[src/rtl/uart_receive.sv]
// 8N1 UART receiver driven by an external oversampling tick enable.
// Mid-bit sampling, single-entry holding register with overrun and framing error flags.
module uart_receive #(
    parameter int OVERSAMPLE = 16
) (
    input  logic       clk,
    input  logic       reset,
    input  logic       rx,
    input  logic       sample_tick,
    input  logic       rxack,
    output logic [7:0] rxdata,
    output logic       rxvalid,
    output logic       rxbusy,
    output logic       frame_err,
    output logic       overrun
);

    localparam int TW = $clog2(OVERSAMPLE);
    localparam logic [TW-1:0] TICK_LAST = TW'(OVERSAMPLE - 1);
    localparam logic [TW-1:0] TICK_MID  = TW'(OVERSAMPLE / 2 - 1);

    typedef enum logic [1:0] {
        IDLE,
        START,
        DATA,
        STOP
    } state_t;

    state_t        state_q, state_d;
    logic          sync1_q, rxs_q, rxs_d_q;
    logic [TW-1:0] tick_q, tick_d;
    logic [2:0]    bit_q, bit_d;
    logic [7:0]    shift_q, shift_d;
    logic [7:0]    rxdata_q, rxdata_d;
    logic          rxvalid_q, rxvalid_d;
    logic          rxbusy_q, rxbusy_d;
    logic          frame_err_q, frame_err_d;
    logic          overrun_q, overrun_d;
    logic          stop_done, stop_good;

    always_ff @(posedge clk or posedge reset) begin
        if (reset) begin
            sync1_q     <= 1'b1;
            rxs_q       <= 1'b1;
            rxs_d_q     <= 1'b1;
            state_q     <= IDLE;
            tick_q      <= '0;
            bit_q       <= '0;
            shift_q     <= '0;
            rxdata_q    <= '0;
            rxvalid_q   <= 1'b0;
            rxbusy_q    <= 1'b0;
            frame_err_q <= 1'b0;
            overrun_q   <= 1'b0;
        end else begin
            sync1_q     <= rx;
            rxs_q       <= sync1_q;
            rxs_d_q     <= rxs_q;
            state_q     <= state_d;
            tick_q      <= tick_d;
            bit_q       <= bit_d;
            shift_q     <= shift_d;
            rxdata_q    <= rxdata_d;
            rxvalid_q   <= rxvalid_d;
            rxbusy_q    <= rxbusy_d;
            frame_err_q <= frame_err_d;
            overrun_q   <= overrun_d;
        end
    end

    always_comb begin
        state_d   = state_q;
        tick_d    = tick_q;
        bit_d     = bit_q;
        shift_d   = shift_q;
        stop_done = 1'b0;
        stop_good = 1'b0;

        case (state_q)
            IDLE: begin
                if (rxs_d_q && !rxs_q) begin
                    state_d = START;
                    tick_d  = '0;
                    bit_d   = '0;
                end
            end
            START: begin
                if (sample_tick) begin
                    if (tick_q == TICK_MID) begin
                        tick_d  = '0;
                        state_d = rxs_q ? IDLE : DATA;
                    end else begin
                        tick_d = tick_q + 1'b1;
                    end
                end
            end
            DATA: begin
                if (sample_tick) begin
                    if (tick_q == TICK_LAST) begin
                        tick_d  = '0;
                        shift_d = {rxs_q, shift_q[7:1]};
                        bit_d   = bit_q + 1'b1;
                        if (bit_q == 3'd7) begin
                            state_d = STOP;
                        end
                    end else begin
                        tick_d = tick_q + 1'b1;
                    end
                end
            end
            STOP: begin
                if (sample_tick) begin
                    if (tick_q == TICK_LAST) begin
                        tick_d    = '0;
                        state_d   = IDLE;
                        stop_done = 1'b1;
                        stop_good = rxs_q;
                    end else begin
                        tick_d = tick_q + 1'b1;
                    end
                end
            end
            default: state_d = IDLE;
        endcase
    end

    // An acknowledge arriving with a new byte frees the register, so the byte lands and no overrun is recorded.
    always_comb begin
        rxdata_d    = rxdata_q;
        rxvalid_d   = rxvalid_q;
        overrun_d   = overrun_q;
        frame_err_d = stop_done && !stop_good;
        rxbusy_d    = (state_d != IDLE);

        if (stop_done && stop_good) begin
            if (rxvalid_q && !rxack) begin
                overrun_d = 1'b1;
            end else begin
                rxdata_d  = shift_q;
                rxvalid_d = 1'b1;
                if (rxack) begin
                    overrun_d = 1'b0;
                end
            end
        end else if (rxack && rxvalid_q) begin
            rxvalid_d = 1'b0;
            overrun_d = 1'b0;
        end
    end

    assign rxdata    = rxdata_q;
    assign rxvalid   = rxvalid_q;
    assign rxbusy    = rxbusy_q;
    assign frame_err = frame_err_q;
    assign overrun   = overrun_q;

endmodule
[config.mk]
export PLATFORM = ihp-sg13g2
export DESIGN_NAME = uart_receive
export DESIGN_NICKNAME = d
export VERILOG_FILES = /design/src/rtl/uart_receive.sv
export SDC_FILE = /design/constraint.sdc
export NUM_CORES = 1
export LEC_CHECK = 0
export BUFFER_PORTS_ARGS = -buffer_cell sg13g2_buf_4
export CORE_UTILIZATION = 49
export CTS_BUF_LIST = sg13g2_buf_16
export DETAILED_ROUTE_END_ITERATION = 16
export PLACE_DENSITY = 0.82
export SYNTH_ARGS = -nofsm -noshare
export SYNTH_HDL_FRONTEND = slang
export SYNTH_SLANG_ARGS = --single-unit
[constraint.sdc]
create_clock -name clk -period 1.16 [get_ports clk]
set_input_delay 0 -clock clk [delete_from_list [all_inputs] [get_ports clk]]
set_output_delay 0 -clock clk [all_outputs]
set_load 0.1 [all_outputs]
==> Word level (Yosys, flattened, before mapping) <==
Index checks and enable logic that the tools add are counted.
{ "op_classes": {"reduce_logical": 19, "addsub": 2, "n_mul": 0, "shift": 0, "n_eq_ne": 13, "n_bitwise": 1, "div_mod_pow": 0, "muxes": 32, "order_cmp": 0} }
{ "ops": {"columns": ["cell", "n"], "rows": [
  ["two-way mux 4 bit", 5],
  ["two-way mux 2 bit", 9],
  ["two-way mux 1 bit", 12],
  ["case mux 4 bit (3 select lines)", 1],
  ["!= test 2 bit (second input constant)", 5],
  ["two-way mux 3 bit", 3],
  ["case mux 2 bit (4 select lines)", 1],
  ["case mux 3 bit (2 select lines)", 1],
  ["AND reduction 2 bit", 3],
  ["AND reduction 3 bit", 2],
  ["nonzero test 2 bit", 3],
  ["logical AND 1 bit", 5],
  ["adder 4 x 1 -> 4 bit (second input constant)", 1],
  ["equality test 2 bit (second input constant)", 2],
  ["equality test 4 x 3 -> 1 bit (second input constant)", 1],
  ["equality test 4 bit (second input constant)", 1],
  ["AND reduction 4 bit", 1],
  ["adder 3 x 1 -> 3 bit (second input constant)", 1],
  ["equality test 3 bit (second input constant)", 1],
  ["zero test 1 bit", 3],
  ["!= test 3 x 2 -> 1 bit (second input constant)", 1],
  ["equality test 2 x 1 -> 1 bit (second input constant)", 1],
  ["zero test 2 bit", 1],
  ["!= test 2 x 1 -> 1 bit (second input constant)", 1],
  ["other kinds (2)", 2]
]} }
{ "totals": {"romBits": 0, "word_cells": 79, "latchBits": 0, "reg_bits": 32, "mem_count": 0, "ramBits": 0, "output_inout_bits": 12, "in_bits": 5} }

==> Longest topological paths before layout <==
Gate-level depths: netlist of the first run.
{ "depth": {"ltp_word": 7, "depth_mapped": 6, "depth_no_buf": 4} }

==> Worst setup path after synthesis of the first run <==
Ideal clock, no wire load.
{ "synth_path": {"kind": "flip-flop to flip-flop", "startpoint": "reg tick_q[0]", "endpoint": "reg rxdata_q[0] (netlist: rxdata[0])", "path_buffers": 1, "setup_ns": 0.126, "required_ns": 1.034, "path_slack_ns": 0.090, "synth_period_minus_slack_ns": 1.070, "arrival_time_ns": 0.944, "path_stages_with_launch": 6, "path_cell_list": "dfrbpq_1 -> nand4_1 -> nor3_2 -> and2_1 -> buf_8 -> mux2_1"} }
{ "synth_via": {"elab_chain_cells": 6, "word_cells_on_any_way": 9, "cone_classes": "1 x eq/ne; 6 x mux; 2 x reduce/logical"} }
{ "synth_lines": {"columns": ["element", "line_no", "rtl"], "rows": [
  ["from (decl)", "31", "logic [TW-1:0] tick_q, tick_d;"],
  ["from (signal assigned)", "60", "tick_q <= tick_d;"],
  ["equality test 4 bit (*)", "113", "if (tick_q == TICK_LAST) begin"],
  ["two-way mux 1 bit", "113", null],
  ["two-way mux 1 bit", "112", "if (sample_tick) begin"],
  ["two-way mux 1 bit", "79", "case (state_q)"],
  ["logical AND 1 bit (*)", "135", "if (stop_done && stop_good) begin"],
  ["AND reduction 2 bit (no source line) (*)", null, null],
  ["to (signal assigned)", "63", "rxdata_q <= rxdata_d;"],
  ["to (decl)", "34", "logic [7:0] rxdata_q, rxdata_d;"]
]} }
Mark *: on every way between the ends. The rest lies on a longest branch, timed or not.
A chain may end at the register's enable or synchronous reset.

==> Worst setup path in the final report of the first run <==
{ "layout_path": {"startpoint": "reg tick_q[0]", "endpoint": "reg shift_q[7]"} }
{ "layout_via": {"elab_chain_cells": 2} }
{ "layout_lines": {"columns": ["element", "line_no", "rtl"], "rows": [
  ["equality test 4 bit", "99", "if (tick_q == TICK_LAST) begin"],
  ["AND reduction 3 bit (no source line)", null, null],
  ["to (signal assigned)", "62", "shift_q <= shift_d;"],
  ["to (decl)", "33", "logic [7:0] shift_q, shift_d;"]
]} }
No other way between the ends.

==> metrics.txt, run 1 <==
prevailing post-synth register cell dfrbpq_1; worst hold slack about 0.076 ns; final period utilization 0.965; DR WL Metal3 ~1.6 mm; Initial DRT Pass Iterations 4; initial antenna violation count 0; worst vdd ir about 0.0055 V; worst-path maximum fanout 8; Ports 17; Sw Ratio 0.185; vias per cell 6.42; hpwl dp 2.65 mm; DR iter-0 viols 23; worst reg-to-reg setup slack 0.04 ns; CTS root buffer buf_16; Clk pin slew, worst setup/hold paths 0.02 ns; DR vias slightly above 900; chip width ~110 um; critical path's slowest cell dfrbpq_1; Final WS setup 0.0405 ns; Std-Cell Rows 18; max incr delay on CP 0.19 ns; Port-buffer cells 16; critical path startpoint tick_q[0]$_DFFE_PP0P_; drt wl/cell 26.6 um; leading post-synthesis cells by cell area dfrbpq_1, mux2_1, o21ai_1, nor2_1, buf_8; die height 106 um; Die ar. 11200 um2; first-pass GRT wire length around 6.2 mm; area fraction of the dominant cell type after synthesis 0.638; Max Buffers Root-to-Sink 2; Inserted Clock Buffers 9; flops & latches, synth 32; status finished clean; CTS H-tree depth 3; Gate Count Post-Synth 106; GRT Util Overall 0.0537; GRT Residual Overflow 0; Min-Delay Startpoint sample_tick; critical path endpoint category flop; Post-Route WL about 3.8 mm; setup total negative slack 0 ns; Netlist cell types 24; post-placement cell area 2730 um2; most common library cells after synthesis dfrbpq_1, mux2_1, nor2_1; ANT nets after route 0; net switching power 0.659 mW; Least-Margin Pin Slew 0.352 ns; cells along the critical path buf_1, nand3_1, nor3_2, buf_4, buf_1, nor2_1, a21oi_1; Leakage between 100 and 150 nW; largest area contributor in the netlist dfrbpq_1; FMAX 0.893 GHz; RePlAce Congestion between 0.4 and 0.5; RSZ-0062 raised after global routing yes; vias in the first global route 952; Logic pwr share 0.098; Critical Path Source Type flop; worst endpoint required time around 1.2 ns; fin crit period 1.12 ns; Slew headroom 0.860; Worst-Skew Late Latency 0.16 ns; Pint 2.91 mW; pwr dens approximately 1100 nW/um2; Setup-failing EPs final 0; Syn Nets 111; largest net degree at the start of global routing 9; WS Path Type reg2reg; Mapped Area 2460 um2; Worst EP arrival 1.15 ns; part of the power in the clock network 0.422; Final #Nets 149; clk_skew about 0.0026 ns; layout cell share with drive strength beyond 1 0.218; Tapcell Cnt 0; Metal2 wire length 2.06 mm; max cap viols 0; sequential share of power 0.480; n_diodes 0; CTS tree done; initial cell density of the core 0.515; # fillers roughly 210; Post-Layout Inst Area 3180 um2; pre-CTS WS 0.0420 ns; most common cell in the synthesized netlist dfrbpq_1; Tot Pwr 3.57 mW; max-fanout violation count 0; area delta synth->final 29.3%; register area share after synthesis 0.638; CORE AREA 4770 um2; Clock Sinks 32; most used cell, CP buf_1; Hold Path Class in2reg; syn avg cell area 23.2 um2; Metal4 wire length 103 um; Top Metal Used Metal4; Residual DRC 0; Crit Reg-Reg Startpoint tick_q[0]$_DFFE_PP0P_; Ys Warns 1; endpoints failing hold 0; Slew Viols, Final 0
-- cell families after synthesis --
family | synth area share
and+or+nand+nor | 0.135
DFF | 0.638
muxes | 0.111
buffers and inverters | 0.0355
xor gates and xnor gates | 0.0295
AOI/OAI and AO/OA | 0.0510
-- timing repair --
action,4_1_cts,5_1_grt
hold buffers,1,0
hold endpoints to repair,1,0
setup endpoints to repair,0,17
resized for setup,0,4
setup buffers,0,0
-- critical path, delay by kind of cell, from the launching register on --
kind	cells	cell delay [ns]
compound gates	1	0.07
simple gates	3	0.35
flops	1	0.19
buf+inv	3	0.39
-- worst paths after layout --
check | to | depth (start not counted)
hold reg to reg | rxs_q$_DFF_PP1_ | 0
setup / recovery | shift_q[7]$_DFFE_PP0P_ | 7
setup reg to reg | shift_q[7]$_DFFE_PP0P_ | 7
min in group asynchronous | shift_q[1]$_DFFE_PP0P_ | 2
hold / removal | tick_q[0]$_DFFE_PP0P_ | 3
max in group asynchronous | tick_q[3]$_DFFE_PP0P_ | 3
-- cell usage in the layout, fill, tap and decap left out --
cell / count
xnor2_1: 3
nand3b_1: 3
nor3_2: 2
and3_1: 1
mux2_1: 15
nand2b_1: 3
nor4_1: 2
a21o_1: 2
nor3_1: 2
nand4_1: 1
nor4_2: 2
o21ai_1: 6
dlygate4sd3_1: 1
inv_1: 4
nand2_1: 3
nor2_1: 7
buf_16: 9
or3_1: 1
buf_1: 13
and2_2: 1
dfrbpq_1: 32
nand3_1: 3
and2_1: 1
a21oi_1: 5
xor2_1: 2
buf_4: 17
and4_1: 1
-- sequential cells by signal (all words and copies together), names as in the netlist --
| register | count |
|---|---|
| rxdata | 8 |
| shift_q | 8 |
| overrun | 1 |
| rxvalid | 1 |
| rxs_q | 1 |
| state_q | 2 |
| frame_err | 1 |
| tick_q | 4 |
| sync1_q | 1 |
| rxbusy | 1 |
| rxs_d_q | 1 |
| bit_q | 3 |
-- power groups by stage --
stage / Clock (mW) / Sequential, mW / Combinational [mW]
2_1_floorplan: 0 / 1.76 / 0.221
3_3_place_gp: 0 / 1.72 / 0.324
3_5_place_dp: 0 / 1.72 / 0.336
4_1_cts: 1.52 / 1.71 / 0.342
5_1_grt: 1.57 / 1.73 / 0.391
6_report: 1.51 / 1.71 / 0.349
-- metrics by stage --
| stage | instances | utilization |
|---|---|---|
| global route | 142 | 0.666 |
| CTS | 142 | 0.661 |
| detailed placement | 132 | 0.572 |
| finish | 142 | 0.666 |
| global placement | 132 | 0.572 |
| floorplan | 106 | - |
-- layer usage --
| metal | up-vias | GRT usage |
|---|---|---|
| Metal1 | 471 | - |
| Metal2 | 418 | 0.140 |
| Metal3 | 22 | 0.0818 |
| Metal4 | 0 | 0 |
| Metal5 | - | 0 |
-- final cells by class --
cell class                 count  area, um2  area share
timing repair buffer          31        357       0.113
multi-input combinational     66        822       0.259
clock buffer                   9        408       0.128
sequential                    32       1570       0.493
inverter                       4       21.8     0.00685
No activity file was read; power rests on OpenSTA's default activity.
==> inputs of run 2 (changes only) <==
CELL_PAD_IN_SITES_DETAIL_PLACEMENT = 2   (was not set)
CELL_PAD_IN_SITES_GLOBAL_PLACEMENT = 2   (was not set)
CORE_ASPECT_RATIO = 1.5   (was not set)
CORE_UTILIZATION = 41   (was 49)
PLACE_DENSITY = 0.91   (was 0.82)
REMOVE_ABC_BUFFERS = 1   (was not set)
==> metrics.txt, run 2 (synthesized netlist as in run 1, its figures left out) <==
status finished clean; CTS root buffer buf_16; chip width 98.2 um (-7.2%); first-pass GRT wire length 7.14 mm (+15%); max-fanout violation count 0 (unchanged); worst vdd ir 0.00664 V (+20%); Clock Sinks 32 (unchanged); setup total negative slack 0 ns (unchanged); die height 130 um (+23%); clk_skew 0.00258 ns (-0.0000328 ns); final period utilization 0.939 (-0.0260); FMAX 0.918 GHz (+2.8%); Critical Path Source Type flop; Port-buffer cells 16 (unchanged); endpoints failing hold 0 (unchanged); layout cell share with drive strength beyond 1 0.221 (+0.00238); Tot Pwr 3.58 mW (+0.30%); Worst EP arrival 1.12 ns (-0.03 ns); DR iter-0 viols 23 (unchanged); net switching power 0.665 mW (+0.95%); Setup-failing EPs final 0 (unchanged); Inserted Clock Buffers 9 (unchanged); Hold Path Class in2reg; Clk pin slew, worst setup/hold paths 0.02 ns (about the same); CTS H-tree depth 3 (unchanged); Pint 2.91 mW (+0.16%); part of the power in the clock network 0.417 (-0.005); leading cell type in the layout, fill and taps excluded dfrbpq_1; max cap viols 0 (unchanged); Least-Margin Pin Slew 0.349 ns (-0.00271 ns); hpwl dp 3.25 mm (+23%); RePlAce Congestion 0.454 (-0.35%); ANT nets after route 0 (unchanged); Std-Cell Rows 24 (+6); multi-input logic area 811 um2 (-1.3%); vias in the first global route 967 (+1.6%); worst reg-to-reg setup slack 0.07 ns (+0.03 ns); Min-Delay Path Depth 3 (unchanged); Post-Route WL 4.42 mm (+17%); Final #Nets 152 (+2.0%); Residual DRC 0 (unchanged); cells along the critical path nand3_1, nor3_2, and2_2, mux2_1; max incr delay on CP 0.24 ns (+0.05 ns); reg2reg path depth 4 (-3); # fillers 319 (+54%); CTS tree done; Slew headroom 0.861 (+0.00108); initial cell density of the core 0.431 (-0.0846); most frequent cells in the layout dfrbpq_1, buf_4, mux2_1, buf_1, buf_16; Max Buffers Root-to-Sink 2 (unchanged); pwr dens 1120 nW/um2 (about the same); GRT Residual Overflow 0 (unchanged); worst-path maximum fanout 8 (unchanged); largest net degree at the start of global routing 9 (unchanged); Worst-Skew Late Latency 0.16 ns (about the same); Tapcell Cnt 0 (unchanged); fin crit period 1.09 ns (-0.0302 ns); Initial DRT Pass Iterations 4 (unchanged); GRT Util Overall 0.0538 (about the same); n_diodes 0 (unchanged); Sw Ratio 0.186 (+0.00119); sequential share of power 0.485 (+0.005); Slew Viols, Final 0 (unchanged); WS Path Type reg2reg; Die ar. 12700 um2 (+14%); area delta synth->final 29.7%; vias per cell 6.19 (-3.5%); drt wl/cell 30.5 um (+14%); DR vias 898 (-1.4%); Reg area 1570 um2 (+0.12%); critical path endpoint category flop; Logic pwr share 0.098 (about the same); Leakage 181 nW (+40%); Ports 17 (unchanged); worst endpoint required time 1.20 ns (about the same); critical path's slowest cell dfrbpq_1; CORE AREA 5700 um2 (+20%); initial antenna violation count 0 (unchanged)
[run 2: path summary, 6_finish.rpt]
kind                                        from                      to
setup reg to reg           tick_q[3]$_DFFE_PP0P_   rxdata[4]$_DFFE_PP0P_
setup / recovery           tick_q[3]$_DFFE_PP0P_   rxdata[4]$_DFFE_PP0P_
max in group asynchronous                  reset    state_q[0]$_DFF_PP0_
min in group asynchronous                  reset  shift_q[4]$_DFFE_PP0P_
hold reg to reg                sync1_q$_DFF_PP1_         rxs_q$_DFF_PP1_
hold / removal                       sample_tick   tick_q[0]$_DFFE_PP0P_
[run 2: worst max-delay path, delay by kind of cell, from the launching register on]
kind / cells / cell delay, ns
flip-flops: 1 / 0.24
AND/OR/NAND/NOR: 3 / 0.53
multiplexers: 1 / 0.19
[run 2: per-stage QoR]
step	setup slack (ns)	hold slack [ns]	util	cells	cell area (um2)
detailed placement	-0.00726	0.123	0.480	133	2740
CTS	0.0444	0.0598	0.556	144	3170
global route	-0.000600	0.0729	0.559	145	3190
finish	0.0707	0.0653	0.559	145	3190
global placement	0.0423	0.124	0.480	133	2740
floorplan	-0.138	0.0508	-	102	2390
[run 2: per-layer routing]
metal | global-route usage | routed length, um | vias to the layer above
Metal2 | 0.162 | 2910 | 415
Metal1 | - | - | 483
Metal4 | 0 | 0 | 0
Metal3 | 0.0632 | 1510 | 0
Metal5 | 0 | 0 | -
[run 2: timing repair]
action	CTS	global route
hold buffers	1	0
endpoints found under the setup margin	14	15
resized for setup	1	2
pin swaps	1	4
hold endpoints to repair	1	0
setup buffers	1	1
[run 2: layout make-up]
cell class / count / area share
flip-flops and latches: 32 / 0.493
multi-input cells: 66 / 0.255
clock buffers: 9 / 0.128
repair buffers: 34 / 0.118
inverters: 4 / 0.00683
[run 2: power groups by stage]
stage	Clock, mW	Combinational, mW	Sequential [mW]
6_report	1.49	0.349	1.74
5_1_grt	1.56	0.384	1.75
4_1_cts	1.51	0.348	1.73
3_5_place_dp	0	0.340	1.74
3_3_place_gp	0	0.319	1.73
2_1_floorplan	0	0.149	1.79
